$ cat config.mk
export PLATFORM = ihp-sg13g2
export DESIGN_NAME = rat_uart_tx_flat
export DESIGN_NICKNAME = d
export VERILOG_FILES = /design/src/rtl/rat_io_pkg.sv /design/src/rtl/rat_uart_tx_if.sv /design/src/rtl/rat_uart_tx_fifo.sv /design/src/rtl/rat_uart_tx.sv /design/src/flat_wrapper.sv
export SDC_FILE = /design/constraint.sdc
export NUM_CORES = 1
export LEC_CHECK = 0
export ABC_AREA = 1
export BUFFER_PORTS_ARGS = -buffer_cell sg13g2_buf_2
export CAP_MARGIN = 20
export CORE_ASPECT_RATIO = 0.5
export CORE_MARGIN = 17
export CORE_UTILIZATION = 45
export CTS_CLUSTER_SIZE = 8
export DETAILED_ROUTE_END_ITERATION = 6
export PLACE_DENSITY = 0.76
export SLEW_MARGIN = 40
export SYNTH_ARGS = -nofsm -noshare
export SYNTH_HDL_FRONTEND = slang
export SYNTH_HIERARCHICAL = 1
export SYNTH_SLANG_ARGS = --single-unit
export TNS_END_PERCENT = 5
$ cat constraint.sdc
create_clock -name clk -period 2 [get_ports clk]
set_input_delay 0.4 -clock clk [delete_from_list [all_inputs] [get_ports clk]]
set_output_delay 0.4 -clock clk [all_outputs]
set_load 0.01 [all_outputs]
$ cat src/rtl/rat_io_pkg.sv
// rtl/rat_io_pkg.sv - RAT MCU I/O port map, UART TX state type and status bit indices
package rat_io_pkg;

  localparam logic [7:0] PORT_SWITCHES    = 8'h20;
  localparam logic [7:0] PORT_LEDS        = 8'h40;
  localparam logic [7:0] PORT_KEYPAD      = 8'h80;
  localparam logic [7:0] PORT_SSEG        = 8'h81;
  localparam logic [7:0] PORT_SPEAKER     = 8'h82;
  localparam logic [7:0] PORT_UART_DATA   = 8'h83;
  localparam logic [7:0] PORT_UART_STATUS = 8'h84;

  typedef enum logic [1:0] {
    IDLE  = 2'd0,
    START = 2'd1,
    DATA  = 2'd2,
    STOP  = 2'd3
  } uart_tx_state_t;

  localparam int STATUS_EMPTY_BIT    = 0;
  localparam int STATUS_FULL_BIT     = 1;
  localparam int STATUS_BUSY_BIT     = 2;
  localparam int STATUS_OVERFLOW_BIT = 3;

endpackage

$ cat src/rtl/rat_uart_tx_if.sv
// rtl/rat_uart_tx_if.sv - RAT MCU port bus as seen by one I/O peripheral
interface rat_uart_tx_if;
  logic [7:0] port_id;
  logic [7:0] out_port;
  logic       io_strb;
  logic [7:0] status;

  modport master (output port_id, output out_port, output io_strb, input status);
  modport slave  (input port_id, input out_port, input io_strb, output status);
endinterface

$ cat src/rtl/rat_uart_tx_fifo.sv
// rtl/rat_uart_tx_fifo.sv - generic synchronous FIFO with show-ahead read data
module sync_fifo #(
  parameter int WIDTH = 8,
  parameter int DEPTH = 4
) (
  input  logic             clk,
  input  logic             reset_n,
  input  logic             push,
  input  logic             pop,
  input  logic [WIDTH-1:0] din,
  output logic [WIDTH-1:0] dout,
  output logic             full,
  output logic             empty
);
  localparam int AW = $clog2(DEPTH);

  logic [WIDTH-1:0] mem_q [DEPTH];
  logic [AW:0]      wr_ptr_q, rd_ptr_q;
  logic             do_push, do_pop;

  assign do_push = push && !full;
  assign do_pop  = pop && !empty;

  // Extra pointer MSB distinguishes full from empty when the indices match.
  assign empty = (wr_ptr_q == rd_ptr_q);
  assign full  = (wr_ptr_q[AW] != rd_ptr_q[AW]) && (wr_ptr_q[AW-1:0] == rd_ptr_q[AW-1:0]);
  assign dout  = mem_q[rd_ptr_q[AW-1:0]];

  always_ff @(posedge clk) begin
    if (do_push) mem_q[wr_ptr_q[AW-1:0]] <= din;
  end

  always_ff @(posedge clk) begin
    if (!reset_n) begin
      wr_ptr_q <= '0;
      rd_ptr_q <= '0;
    end else begin
      if (do_push) wr_ptr_q <= wr_ptr_q + 1'b1;
      if (do_pop)  rd_ptr_q <= rd_ptr_q + 1'b1;
    end
  end
endmodule

$ cat src/rtl/rat_uart_tx.sv
// rtl/rat_uart_tx.sv - port-mapped 8N1 UART transmitter with queued writes and status byte
module rat_uart_tx
  import rat_io_pkg::*;
#(
  parameter int          CLK_FREQ       = 100_000_000,
  parameter int          BAUD           = 115200,
  parameter int          FIFO_DEPTH     = 4,
  parameter logic [7:0]  DATA_PORT_ID   = PORT_UART_DATA,
  parameter logic [7:0]  STATUS_PORT_ID = PORT_UART_STATUS
) (
  input  logic           clk,
  input  logic           reset_n,
  rat_uart_tx_if.slave   bus,
  output logic           tx,
  output logic           busy
);
  localparam int             DIV       = CLK_FREQ / BAUD;
  localparam int             CW        = $clog2(DIV);
  localparam logic [CW-1:0]  BAUD_LAST = CW'(DIV - 1);

  uart_tx_state_t state_q;
  logic [CW-1:0]  baud_q;
  logic [2:0]     bit_q;
  logic [7:0]     shift_q;
  logic           tx_q;
  logic           wr_q, st_q, ovf_q, ovf_d;
  logic           wr, st_wr, wr_edge, clr_edge, baud_wrap;
  logic           fifo_full, fifo_empty, push, pop;
  logic [7:0]     fifo_dout;
  logic [7:0]     status_w;

  // The MCU strobe spans several clk cycles; only its first cycle counts.
  assign wr       = bus.io_strb && (bus.port_id == DATA_PORT_ID);
  assign st_wr    = bus.io_strb && (bus.port_id == STATUS_PORT_ID);
  assign wr_edge  = wr && !wr_q;
  assign clr_edge = st_wr && !st_q;

  assign push      = wr_edge && !fifo_full;
  assign baud_wrap = (baud_q == BAUD_LAST);
  assign pop       = !fifo_empty && ((state_q == IDLE) || (state_q == STOP && baud_wrap));

  always_comb begin
    ovf_d = ovf_q;
    if (clr_edge)              ovf_d = 1'b0;
    if (wr_edge && fifo_full)  ovf_d = 1'b1;
  end

  sync_fifo #(.WIDTH(8), .DEPTH(FIFO_DEPTH)) u_fifo (
    .clk     (clk),
    .reset_n (reset_n),
    .push    (push),
    .pop     (pop),
    .din     (bus.out_port),
    .dout    (fifo_dout),
    .full    (fifo_full),
    .empty   (fifo_empty)
  );

  always_ff @(posedge clk) begin
    if (!reset_n) begin
      wr_q  <= 1'b0;
      st_q  <= 1'b0;
      ovf_q <= 1'b0;
    end else begin
      wr_q  <= wr;
      st_q  <= st_wr;
      ovf_q <= ovf_d;
    end
  end

  always_ff @(posedge clk) begin
    if (!reset_n) begin
      state_q <= IDLE;
      baud_q  <= '0;
      bit_q   <= '0;
      shift_q <= '0;
      tx_q    <= 1'b1;
    end else begin
      case (state_q)
        IDLE: begin
          tx_q <= 1'b1;
          if (pop) begin
            shift_q <= fifo_dout;
            state_q <= START;
            baud_q  <= '0;
            bit_q   <= '0;
            tx_q    <= 1'b0;
          end
        end
        START: begin
          if (baud_wrap) begin
            baud_q  <= '0;
            state_q <= DATA;
            tx_q    <= shift_q[0];
          end else begin
            baud_q <= baud_q + 1'b1;
          end
        end
        DATA: begin
          if (baud_wrap) begin
            baud_q <= '0;
            if (bit_q == 3'd7) begin
              state_q <= STOP;
              tx_q    <= 1'b1;
            end else begin
              bit_q   <= bit_q + 1'b1;
              shift_q <= shift_q >> 1;
              tx_q    <= shift_q[1];
            end
          end else begin
            baud_q <= baud_q + 1'b1;
          end
        end
        STOP: begin
          if (baud_wrap) begin
            baud_q <= '0;
            // A queued byte starts its frame with no idle gap.
            if (pop) begin
              shift_q <= fifo_dout;
              state_q <= START;
              bit_q   <= '0;
              tx_q    <= 1'b0;
            end else begin
              state_q <= IDLE;
              tx_q    <= 1'b1;
            end
          end else begin
            baud_q <= baud_q + 1'b1;
          end
        end
        default: begin
          state_q <= IDLE;
          tx_q    <= 1'b1;
        end
      endcase
    end
  end

  assign tx   = tx_q;
  assign busy = (state_q != IDLE);

  always_comb begin
    status_w                      = '0;
    status_w[STATUS_EMPTY_BIT]    = fifo_empty;
    status_w[STATUS_FULL_BIT]     = fifo_full;
    status_w[STATUS_BUSY_BIT]     = busy;
    status_w[STATUS_OVERFLOW_BIT] = ovf_q;
  end

  assign bus.status = status_w;
endmodule

$ cat src/flat_wrapper.sv
// flat-port wrapper written by rule: the top's interface ports become plain ports
module rat_uart_tx_flat import rat_io_pkg::*;
#(
  parameter int          CLK_FREQ       = 100_000_000,
  parameter int          BAUD           = 115200,
  parameter int          FIFO_DEPTH     = 4,
  parameter logic [7:0]  DATA_PORT_ID   = PORT_UART_DATA,
  parameter logic [7:0]  STATUS_PORT_ID = PORT_UART_STATUS
)
  (clk, reset_n, tx, busy, bus_port_id, bus_out_port, bus_io_strb, bus_status);
  rat_uart_tx_if bus_i ();
  input  logic clk;
  input  logic reset_n;
  output logic tx;
  output logic busy;
  input wire logic [$bits(bus_i.port_id)-1:0] bus_port_id;
  input wire logic [$bits(bus_i.out_port)-1:0] bus_out_port;
  input wire logic [$bits(bus_i.io_strb)-1:0] bus_io_strb;
  output wire logic [$bits(bus_i.status)-1:0] bus_status;
  assign bus_i.port_id = bus_port_id;
  assign bus_i.out_port = bus_out_port;
  assign bus_i.io_strb = bus_io_strb;
  assign bus_status = bus_i.status;
  rat_uart_tx #(.CLK_FREQ(CLK_FREQ), .BAUD(BAUD), .FIFO_DEPTH(FIFO_DEPTH), .DATA_PORT_ID(DATA_PORT_ID), .STATUS_PORT_ID(STATUS_PORT_ID)) u_core (.clk(clk), .reset_n(reset_n), .bus(bus_i), .tx(tx), .busy(busy));
endmodule
Word-level counts from Yosys, hierarchy flattened:

Memories as Yosys holds them, arrays and structs flattened. A register that Yosys moved wholly into a read port is not among the register bits.
Index checks and enable logic that the tools add are counted.

* add/sub/neg operators: 4
* equality and inequality tests: 16
* mux-type cells: 32
* reduce and logical (&&, ||, !) cells: 24

Operator list (count)
* $mux 8: 4
* $pmux 8 s3: 1
* $mux 10: 2
* $pmux 10 s2: 1
* $eq 8x8->1 const B: 2
* $mux 2: 7
* $mux 3: 4
* $logic_and 1x1->1: 11
* $add 10x1->10 const B: 1
* $eq 10x10->1 const B: 1
* $mux 1: 10
* $add 3x1->3 const B: 3
* $pmux 3 s3: 1
* $ne 2x1->1 const B: 4
* $pmux 2 s4: 1
* $reduce_and 5->1: 1
* $eq 2x2->1 const B: 2
* $logic_not 1->1: 4
* $ne 2x2->1 const B: 2
* $pmux 1 s4: 1
* $reduce_and 4->1: 1
* $reduce_bool 2->1: 2
* $eq 3x3->1: 1
* $eq 3x3->1 const B: 1
* 8 further kinds: 8

* register bits after elaboration: 33
* bits in writable memories: 32
* bits of input ports: 19
* output and inout bits: 10
* logic and storage cells: 87
* memories: 1

Memories
* u_core.u_fifo.mem_q: depth 4, bits a word 8, read ports 1, clocked after Yosys merged registers in 1, write ports 1, line rat_uart_tx_fifo.sv:17 `logic [WIDTH-1:0] mem_q [DEPTH];`

Logic depth before layout (Yosys ltp):

Gate-level depths: netlist (run 1).

* depth after elaboration: 7
* gate-level depth with buffers: 12
* gate-level depth less buffers: 12

Cells and area by module:

Netlist (run 1), hierarchy kept.

By module, submodules not included
* sync_fifo: instances 1, cells each 242, area an instance 3708.3 µm², seq. area each 1959.6 µm²
* rat_uart_tx: instances 1, cells each 201, area an instance 2806.8 µm², seq. area each 1322.7 µm²

Least setup slack after synthesis (run 1):

No wires, ideal clock.

* path kind: input-to-reg
* start: input bus_port_id[6]
* end: memory u_core.u_fifo.mem_q[0][0]
* setup time: 120 ps
* data arrival time: 1379 ps
* path slack: 501 ps
* cell stages on the path: 9
* path buffers: 2
* cells stage by stage: nor2_1 -> nand3_1 -> inv_1 -> nand4_1 -> nor3_1 -> buf_1 -> buf_1 -> nand4_1 -> nand2_1

* longest elaborated chain between the ends: 7

RTL lines
* start, declared: line flat_wrapper.sv:16 `input wire logic [$bits(bus_i.port_id)-1:0] bus_port_id;`
* $eq 8x8->1: line rat_uart_tx.sv:33 `assign wr = bus.io_strb && (bus.port_id == DATA_PORT_ID);`
* $logic_and 1x1->1: line rat_uart_tx.sv:33
* $logic_and 1x1->1: line rat_uart_tx.sv:35 `assign wr_edge = wr && !wr_q;`
* $logic_and 1x1->1: line rat_uart_tx.sv:38 `assign push = wr_edge && !fifo_full;`
* via u_core.push: line rat_uart_tx.sv:28 `logic fifo_full, fifo_empty, push, pop;`
* $logic_and 1x1->1: line rat_uart_tx_fifo.sv:21 `assign do_push = push && !full;`
* $mux 1: line rat_uart_tx_fifo.sv:30 `if (do_push) mem_q[wr_ptr_q[AW-1:0]] <= din;`
* $mux 1 (implied by the code): line rat_uart_tx_fifo.sv:30
* end, declared: line rat_uart_tx_fifo.sv:17

The timed path passes the listed nets, and every way through them passes these cells.

Final worst setup path (run 1):

* start: register u_core.u_fifo.wr_ptr_q[0]
* end: memory u_core.u_fifo.mem_q[1][1]

* longest elaborated chain between the ends: 7

RTL lines
* start, declared: line rat_uart_tx_fifo.sv:18 `logic [AW:0] wr_ptr_q, rd_ptr_q;`
* start signal, assigned: line rat_uart_tx_fifo.sv:38 `if (do_push) wr_ptr_q <= wr_ptr_q + 1'b1;`
* $eq 2x2->1: line rat_uart_tx_fifo.sv:26 `assign full = (wr_ptr_q[AW] != rd_ptr_q[AW]) && (wr_ptr_q[AW-1:0] == rd_ptr_q[AW-1:0]);`
* $logic_and 1x1->1: line rat_uart_tx_fifo.sv:26
* $logic_not 1->1: line rat_uart_tx.sv:38
* $logic_and 1x1->1: line rat_uart_tx.sv:38
* via u_core.push: line rat_uart_tx.sv:28
* $logic_and 1x1->1: line rat_uart_tx_fifo.sv:21
* $mux 1: line rat_uart_tx_fifo.sv:30
* $mux 1 (implied by the code): line rat_uart_tx_fifo.sv:30

The timed path passes the listed nets, and every way through them passes these cells.

==> results of run 1 <==
worst paths after layout:
kind / start / endpoint / cells past startpoint
setup / recovery: u_core/u_fifo/wr_ptr_q[0] / u_core/u_fifo/mem_q[1][1] / 9
hold / removal: u_core/u_fifo/mem_q[0][6] / u_core/u_fifo/mem_q[0][6] / 2
setup reg to reg: u_core/u_fifo/wr_ptr_q[0] / u_core/u_fifo/mem_q[1][1] / 9
hold reg to reg: u_core/u_fifo/mem_q[0][6] / u_core/u_fifo/mem_q[0][6] / 2
cell type report:
cell class | count | area [um^2] | area share, %
clock buffer | 17 | 749 | 9.39
clock inverter | 13 | 70.8 | 0.887
inverter | 38 | 218 | 2.73
multi-input combinational | 308 | 2690 | 33.8
sequential | 67 | 3280 | 41.1
tie | 71 | 515 | 6.46
timing repair buffer | 56 | 450 | 5.64
cells in the final DEF, fill, tap and decap left out, drive strengths merged:
cell type  count
a21oi         39
a22oi         11
and2           2
and3           1
buf           73
dfrbpq        67
inv           51
nand2        114
nand3         17
nand4         26
nor2          53
nor2b         12
nor3           7
nor4           3
o21ai         18
tiehi         67
tielo          4
xnor2          4
xor2           1
state kept, by name (all words and copies together) (netlist names), named ones only:
name / cells
u_core/u_fifo/rd_ptr_q: 3
u_core/u_fifo/wr_ptr_q: 3
u_core/shift_q: 8
u_core/baud_q: 10
u_core/state_q: 2
u_core/ovf_q: 1
u_core/u_fifo/mem_q: 32
u_core/bit_q: 3
u_core/tx: 1
u_core/st_q: 1
u_core/wr_q: 1
metrics by stage:
stage                     utilization (%)  hold WS (ps)  std cells
after CTS                            56.6           274        570
after global placement               50.8           278        540
after floorplan                         -           266        511
final                                56.6           285        570
after detailed placement             50.8           279        540
after global routing                 56.6           281        570
Yosys cell counts (3+ instances only):
| cell | n |
|---|---|
| a21oi_1 | 38 |
| a22oi_1 | 11 |
| o21ai_1 | 18 |
| xnor2_1 | 4 |
| nand2_2 | 7 |
| dfrbpq_1 | 67 |
| buf_1 | 16 |
| inv_2 | 6 |
| buf_8 | 5 |
| nand2_1 | 107 |
| nor2_2 | 13 |
| nor2b_1 | 12 |
| buf_2 | 4 |
| nor3_2 | 3 |
| inv_1 | 32 |
| nor2_1 | 40 |
| nand4_1 | 26 |
| nor4_1 | 3 |
| nand3_1 | 17 |
| nor3_1 | 4 |
power by group:
part,switching [W],internal [W]
Clock,0.000500,0.00121
Combinational,0.0000662,0.0000346
Sequential,0.00000829,0.00183
logic make-up (layout without fill, tap and decap cells):
logic type / count (synthesis) / in the layout / share of synthesized area, %
AOI/OAI and AO/OA: 68 / 68 / 9.85
xor gates and xnor gates: 5 / 5 / 1.11
buffers and inverters: 65 / 124 / 7.94
DFF: 67 / 67 / 50.4
other: 3 / 71 / 0.334
and+or+nand+nor: 235 / 235 / 30.4
worst reg2reg max path, delay by kind of cell (launching register included):
| family | cells | stage delay (ps) |
|---|---|---|
| AND/OR/NAND/NOR | 4 | 490 |
| buffers and inverters | 4 | 610 |
| XOR/XNOR | 1 | 130 |
| flip-flops | 1 | 270 |
per-layer routing:
layer	wire length (um)	share of wire, %
Metal2	6110	55
Metal3	4800	43
Metal4	130	1.2
Metal5	3	0.027
==> flow_summary.ini, run 1 <==
[global_route]
grt_pass1_wl_mm = 18.0
use_metal4_pct = 0
grtUsagemetal3_pct = 10.4
grt_max_degree = 17
use_metal2_pct = 16.4
antenna_found_initial = 0
grt.total_usage_pct = 6.51
gr-total-overflow = 0
grt_pass1_vias = 3098
grt-busiest-layer = Metal2

[routing]
drt_first_iter_violations = 146
vias = 3005
vias_per_cell = 5.27
wire_per_inst_um = 19.4
drtPass1Iterations = 4
totalWireLength_mm = 11.0
drc_errors = 0
drtAntennaViolNets = 0

[power_and_ir_drop]
irDropWorstVdd_mv = 9.43
p_leak_nw = 418
finalPower_w = 0.00366
p_per_area_mw_per_mm2 = 458

[clock_tree]
post-cts-setup-buffers = 0
cts_resized = 0
cts_tree = done
max-clock-path-buffers = 2
clk_pin_slew_ps = 30
cts_made_buffers = 17
clockRootBuffer = buf_8
h-tree-depth = 4
insertion_delay_ps = 300
clock_sinks = 67
cts_hold_buf = 0

[timing]
fin_crit_ps = 1620
slew_violations = 0
tightest_slew_ps = 226
setup_tns_ps = 0
min_period_over_period_pct = 81.1
rsz0062_at_grt = no
skew_ps = 4.86
setup_viol = 0
slew_headroom_pct = 91.0
drv_fanout = 1
hold_viol = 0
fin_ws_ps = 379
fmaxAchievable_mhz = 617

[min_path]
hold_path.class = reg -> reg

[worst_setup_path]
path_max_fanout = 7
ff2ff_setup_slack_ps = 380
critical_path_class = reg -> reg
critPathMostFrequentCell = buf_1
startpoint_type = flop
cp-end-kind = flop
required_ps = 2170
cp_top_family = buffers and inverters
cp_num_buf_inv = 4
arrival_ps = 1790
max_stage_delay_ps = 270
slowest_stage = dfrbpq_1
cp_cell_sequence = xnor2_1, nand3_1, inv_1, nor3_1, buf_1, buf_1, buf_1, nand4_1, nand2_1

[final_layout]
num_antenna_cells = 0
nets = 578
drive_gt1_share_pct = 12.5
design_area_mm2 = 0.00798
fillers = 792
syn_to_final_growth_pct = 22.5

[yosys]
yosysWarnings = 5
synth_top_area_share_pct = 50.4
syn_avg_cell_area_um2 = 14.7
ys.flop_type = dfrbpq_1
seq_area_frac_synth_pct = 50.4
ys_ff_latch = 67
synth_area_mm2 = 0.00652
synth_area_leaders = dfrbpq_1 50%, nand2_1 12%, a21oi_1 5.3%, nor2_1 4.5%, nand4_1 4.3%
ys_types = 27
netlist_instances = 443
synth_top_area_cell = dfrbpq_1

[die]
initial_utilization_pct = 46.2
core_area_mm2 = 0.0141
taps = 0
io_pins = 29
die_h_um = 119
die_x_um = 204
die_area_mm2 = 0.0243
num_rows = 22

[placed_design]
io_buffers = 24
post_dp_cell_area_mm2 = 0.00716
dpl.hpwl_mm = 8.18
place_ws_ps = 144
gp_congestion = 0.476

[job]
drv_cap = 0

[run_status]
violations = fanout limit
outcome = finished with violations
No activity file was read; power rests on OpenSTA's default activity.
==> inputs of run 2 (changes only) <==
- clock period: 2 -> 1.6 ns (I/O delays scaled with it)
==> flow_summary.ini, run 2 (synthesis gave the netlist of run 1 again) <==
[die]
taps = 0
io_pins = 29
initial_utilization_pct = 46.2
die_area_mm2 = 0.0243
num_rows = 22
die_h_um = 119
core_area_mm2 = 0.0141
die_x_um = 204

[timing]
slew_headroom_pct = 92.2
tightest_slew_ps = 195
hold_viol = 0
slew_violations = 0
rsz0062_at_grt = no
skew_ps = 9.95
fin_crit_ps = 1430
setup_viol = 0
fmaxAchievable_mhz = 698
drv_fanout = 1
min_period_over_period_pct = 89.6
whs_ps = 218

[worst_setup_path]
required_ps = 1280
cp_top_family = buffers and inverters
max_stage_delay_ps = 250
cp_cell_sequence = xnor2_1, nand3_1, inv_1, buf_2
cp-end-kind = output pin
slowest_stage = dfrbpq_1
startpoint_type = flop
cp_num_buf_inv = 2
arrival_ps = 1110
critical_path_class = reg -> out
path_max_fanout = 6

[power_and_ir_drop]
p_leak_nw = 415
finalPower_w = 0.00457
irDropWorstVdd_mv = 6.54
p_per_area_mw_per_mm2 = 570

[global_route]
grt_max_degree = 17
antenna_found_initial = 0
grt.total_usage_pct = 6.53
gr-total-overflow = 0
grt_pass1_wl_mm = 18.1
grt_pass1_vias = 3120

[routing]
wire_per_inst_um = 19.6
totalWireLength_mm = 11.2
drtPass1Iterations = 4
drt_first_iter_violations = 127
drc_errors = 0
drtAntennaViolNets = 0
vias_per_cell = 5.32
vias = 3051

[clock_tree]
clockRootBuffer = buf_8
cts_hold_buf = 0
post-cts-setup-buffers = 0
clk_pin_slew_ps = 30
cts_made_buffers = 17
h-tree-depth = 4
max-clock-path-buffers = 2
insertion_delay_ps = 300
cts_resized = 0
cts_tree = done
clock_sinks = 67

[final_layout]
fillers = 798
num_antenna_cells = 0
drive_gt1_share_pct = 13.3
seqCellArea_mm2 = 0.00328
post_layout_nonfiller_instances = 573
nets = 581
largest_reg_flops = 32
final_cell_mix = 107 x nand2_1, 67 x dfrbpq_1, 67 x tiehi
multiInputGateArea_mm2 = 0.00270
final_common_cell = nand2_1
post-route-util_pct = 56.9
syn_to_final_growth_pct = 23.1

[job]
drv_cap = 0

[placed_design]
io_buffers = 24
dpl.hpwl_mm = 8.45
dp.cells = 543
gp_congestion = 0.477

[run_status]
outcome = finished with violations
violations = fanout limit

[min_path]
hold_path.class = in -> reg
run 2: path summary, 6_finish.rpt:
check	slack (ps)	cells after the start	startpoint	end
worst max register to register	200	11	u_core/u_fifo/wr_ptr_q[0]	u_core/u_fifo/rd_ptr_q[2]
worst max-delay path	170	4	u_core/u_fifo/wr_ptr_q[0]	bus_status[1]
worst min-delay path	220	3	bus_out_port[6]	u_core/u_fifo/mem_q[3][6]
worst min register to register	290	2	u_core/u_fifo/mem_q[1][1]	u_core/u_fifo/mem_q[1][1]
run 2: routing by layer:
layer | global-route usage [%] | routed length, um
Metal2 | 16.1 | 6050
Metal3 | 10.6 | 4910
Metal5 | 0 | 6
Metal4 | 0.190 | 255
run 2: tightest hold or removal path, cell delays in order:
cell and delay, ps:
buf_2 70, inv_1 30, o21ai_1 50
run 2: power by group:
| part | switching [W] | internal (W) | total, W |
|---|---|---|---|
| Clock | 0.000625 | 0.00152 | 0.00214 |
| Combinational | 0.0000834 | 0.0000433 | 0.000127 |
| Sequential | 0.0000105 | 0.00229 | 0.00230 |
run 2: area by class of cell:
class | count | share of cell area [%]
multi-input combinational | 308 | 33.7
clock buffer | 17 | 9.34
inverter | 38 | 2.71
timing repair buffer | 59 | 6.04
tie | 71 | 6.42
clock inverter | 13 | 0.882
sequential | 67 | 40.9
run 2: per-stage QoR:
step | setup TNS, ps | area, um^2 | setup WS (ps)
after floorplan | 0 | 7010 | 181
final | 0 | 8020 | 167
after global placement | -77.7 | 7190 | -13.4
after detailed placement | -375 | 7190 | -58.2
after CTS | 0 | 8010 | 90.4
after global routing | 0 | 8020 | 44.3
==> inputs of run 3 (changes only) <==
- PLACE_DENSITY: 0.76 -> 0.72
==> flow_summary.ini, run 3 (synthesis gave the netlist of run 1 again) <==
[run_status]
outcome = finished with violations
violations = fanout limit

[job]
drv_cap = 0

[worst_setup_path]
ff2ff_setup_slack_ps = 150
cp-end-kind = flop
path_max_fanout = 6
cp_cell_sequence = nand2_2, nor3_2, nand2_2, nand2_2, nand3_1, inv_1, and3_1, nand2_1, nand2_1, nand2_1, nor2b_1
r2r_start = u_core/baud_q[0]
r2r-end = u_core/u_fifo/rd_ptr_q[2]
startpoint_type = flop
arrival_ps = 1620
required_ps = 1770
critical_path_class = reg -> reg
slowest_stage = dfrbpq_1
max_stage_delay_ps = 220
rr_worst_depth = 11

[final_layout]
drive_gt1_share_pct = 13.7
num_antenna_cells = 0
syn_to_final_growth_pct = 23.8
largest_reg_flops = 32
final_common_cell = nand2_1
post-route-util_pct = 57.2
nets = 585
final_cell_mix = 107 x nand2_1, 67 x dfrbpq_1, 67 x tiehi

[routing]
wire_per_inst_um = 18.8
drtPass1Iterations = 4
vias_per_cell = 5.20
drtAntennaViolNets = 0
drc_errors = 0
drt_first_iter_violations = 133
totalWireLength_mm = 10.9
vias = 3002

[clock_tree]
max-clock-path-buffers = 2
h-tree-depth = 4
cts_made_buffers = 17
clk_pin_slew_ps = 30
insertion_delay_ps = 300
clock_sinks = 67
clockRootBuffer = buf_8
cts_tree = done
post-cts-setup-buffers = 0

[power_and_ir_drop]
p_leak_nw = 413
irDropWorstVdd_mv = 10.8
finalPower_w = 0.00456
p_per_area_mw_per_mm2 = 566

[timing]
slew_headroom_pct = 91.7
rsz0062_at_grt = yes
tightest_slew_ps = 207
hold_viol = 0
min_period_over_period_pct = 90.7
skew_ps = 12.1
drv_fanout = 1
fmaxAchievable_mhz = 689
slew_violations = 0
fin_crit_ps = 1450
setup_viol = 0

[die]
die_area_mm2 = 0.0243
die_h_um = 119
core_area_mm2 = 0.0141
io_pins = 29
num_rows = 22
initial_utilization_pct = 46.2
taps = 0
die_x_um = 204

[global_route]
gr-total-overflow = 0
use_metal2_pct = 15.5
antenna_found_initial = 0
grtUsagemetal3_pct = 10.9
grt.total_usage_pct = 6.46
grt-busiest-layer = Metal2
grt_max_degree = 17
grt_pass1_wl_mm = 18.0
use_metal4_pct = 0
grt_pass1_vias = 3071

[min_path]
min_to = u_core/st_q
hold_path.class = in -> reg
hold_depth = 4
worstHoldStart = bus_port_id[3]

[placed_design]
io_buffers = 24
dpl.hpwl_mm = 8.41
gp_congestion = 0.476
run 3: cell count changes in the layout (fill, tap and decap cells not counted), sizes merged:
cell | previous run | this run
buf | 76 | 80
run 3: routing by layer:
metal	wire, um	vias up	part of all wire (%)
Metal5	15	-	0.14
Metal4	218	2	2.0
Metal3	5050	36	46
Metal2	5590	1272	51
Metal1	-	1692	-
run 3: worst max-delay path, delay by kind of cell (launching register included):
kind | cells | cell delay [ps]
simple gates | 10 | 1000
buf+inv | 1 | 110
flops | 1 | 220
run 3: final cells by class:
type	instances	area (um^2)
fillers	808	6030
flip-flops and latches	67	3280
multi-input cells	308	2690
clock buffers	17	749
repair buffers	63	535
tie cells	71	515
inverters	38	218
clock inverters	13	70.8
run 3: repair_timing:
action	4_1_cts	5_1_grt
hold buffers	0	0
endpoints found under the setup margin	0	8
resized for setup	0	1
run 3: how the worst max path moves through the flow:
stage,from,endpoint,depth (start not counted)
5_1_grt,u_core/baud_q[0],u_core/u_fifo/rd_ptr_q[2],11
3_3_place_gp,bus_port_id[6],u_core/u_fifo/mem_q[0][1],11
4_1_cts,u_core/u_fifo/rd_ptr_q[2],u_core/u_fifo/mem_q[1][0],9
3_5_place_dp,bus_port_id[6],u_core/u_fifo/mem_q[0][5],11
2_1_floorplan,bus_port_id[6],u_core/u_fifo/mem_q[0][0],9
6_report,u_core/baud_q[0],u_core/u_fifo/rd_ptr_q[2],11
run 3: per-stage QoR:
step | instance area (um^2) | setup slack [ps] | TNS (ps) | hold slack [ps] | cells
floorplan | 7010 | 181 | 0 | 266 | 511
global placement | 7240 | 44.6 | 0 | 277 | 547
detailed placement | 7240 | -13.9 | -19.5 | 281 | 547
CTS | 8060 | 140 | 0 | 216 | 577
global route | 8070 | -4.92 | -4.92 | 202 | 577
finish | 8070 | 149 | 0 | 229 | 577
run 3: power breakdown:
part	internal, W	switching, W
sequential	0.00229	0.0000105
combinational	0.0000437	0.0000846
clock	0.00152	0.000613
total	0.00385	0.000708
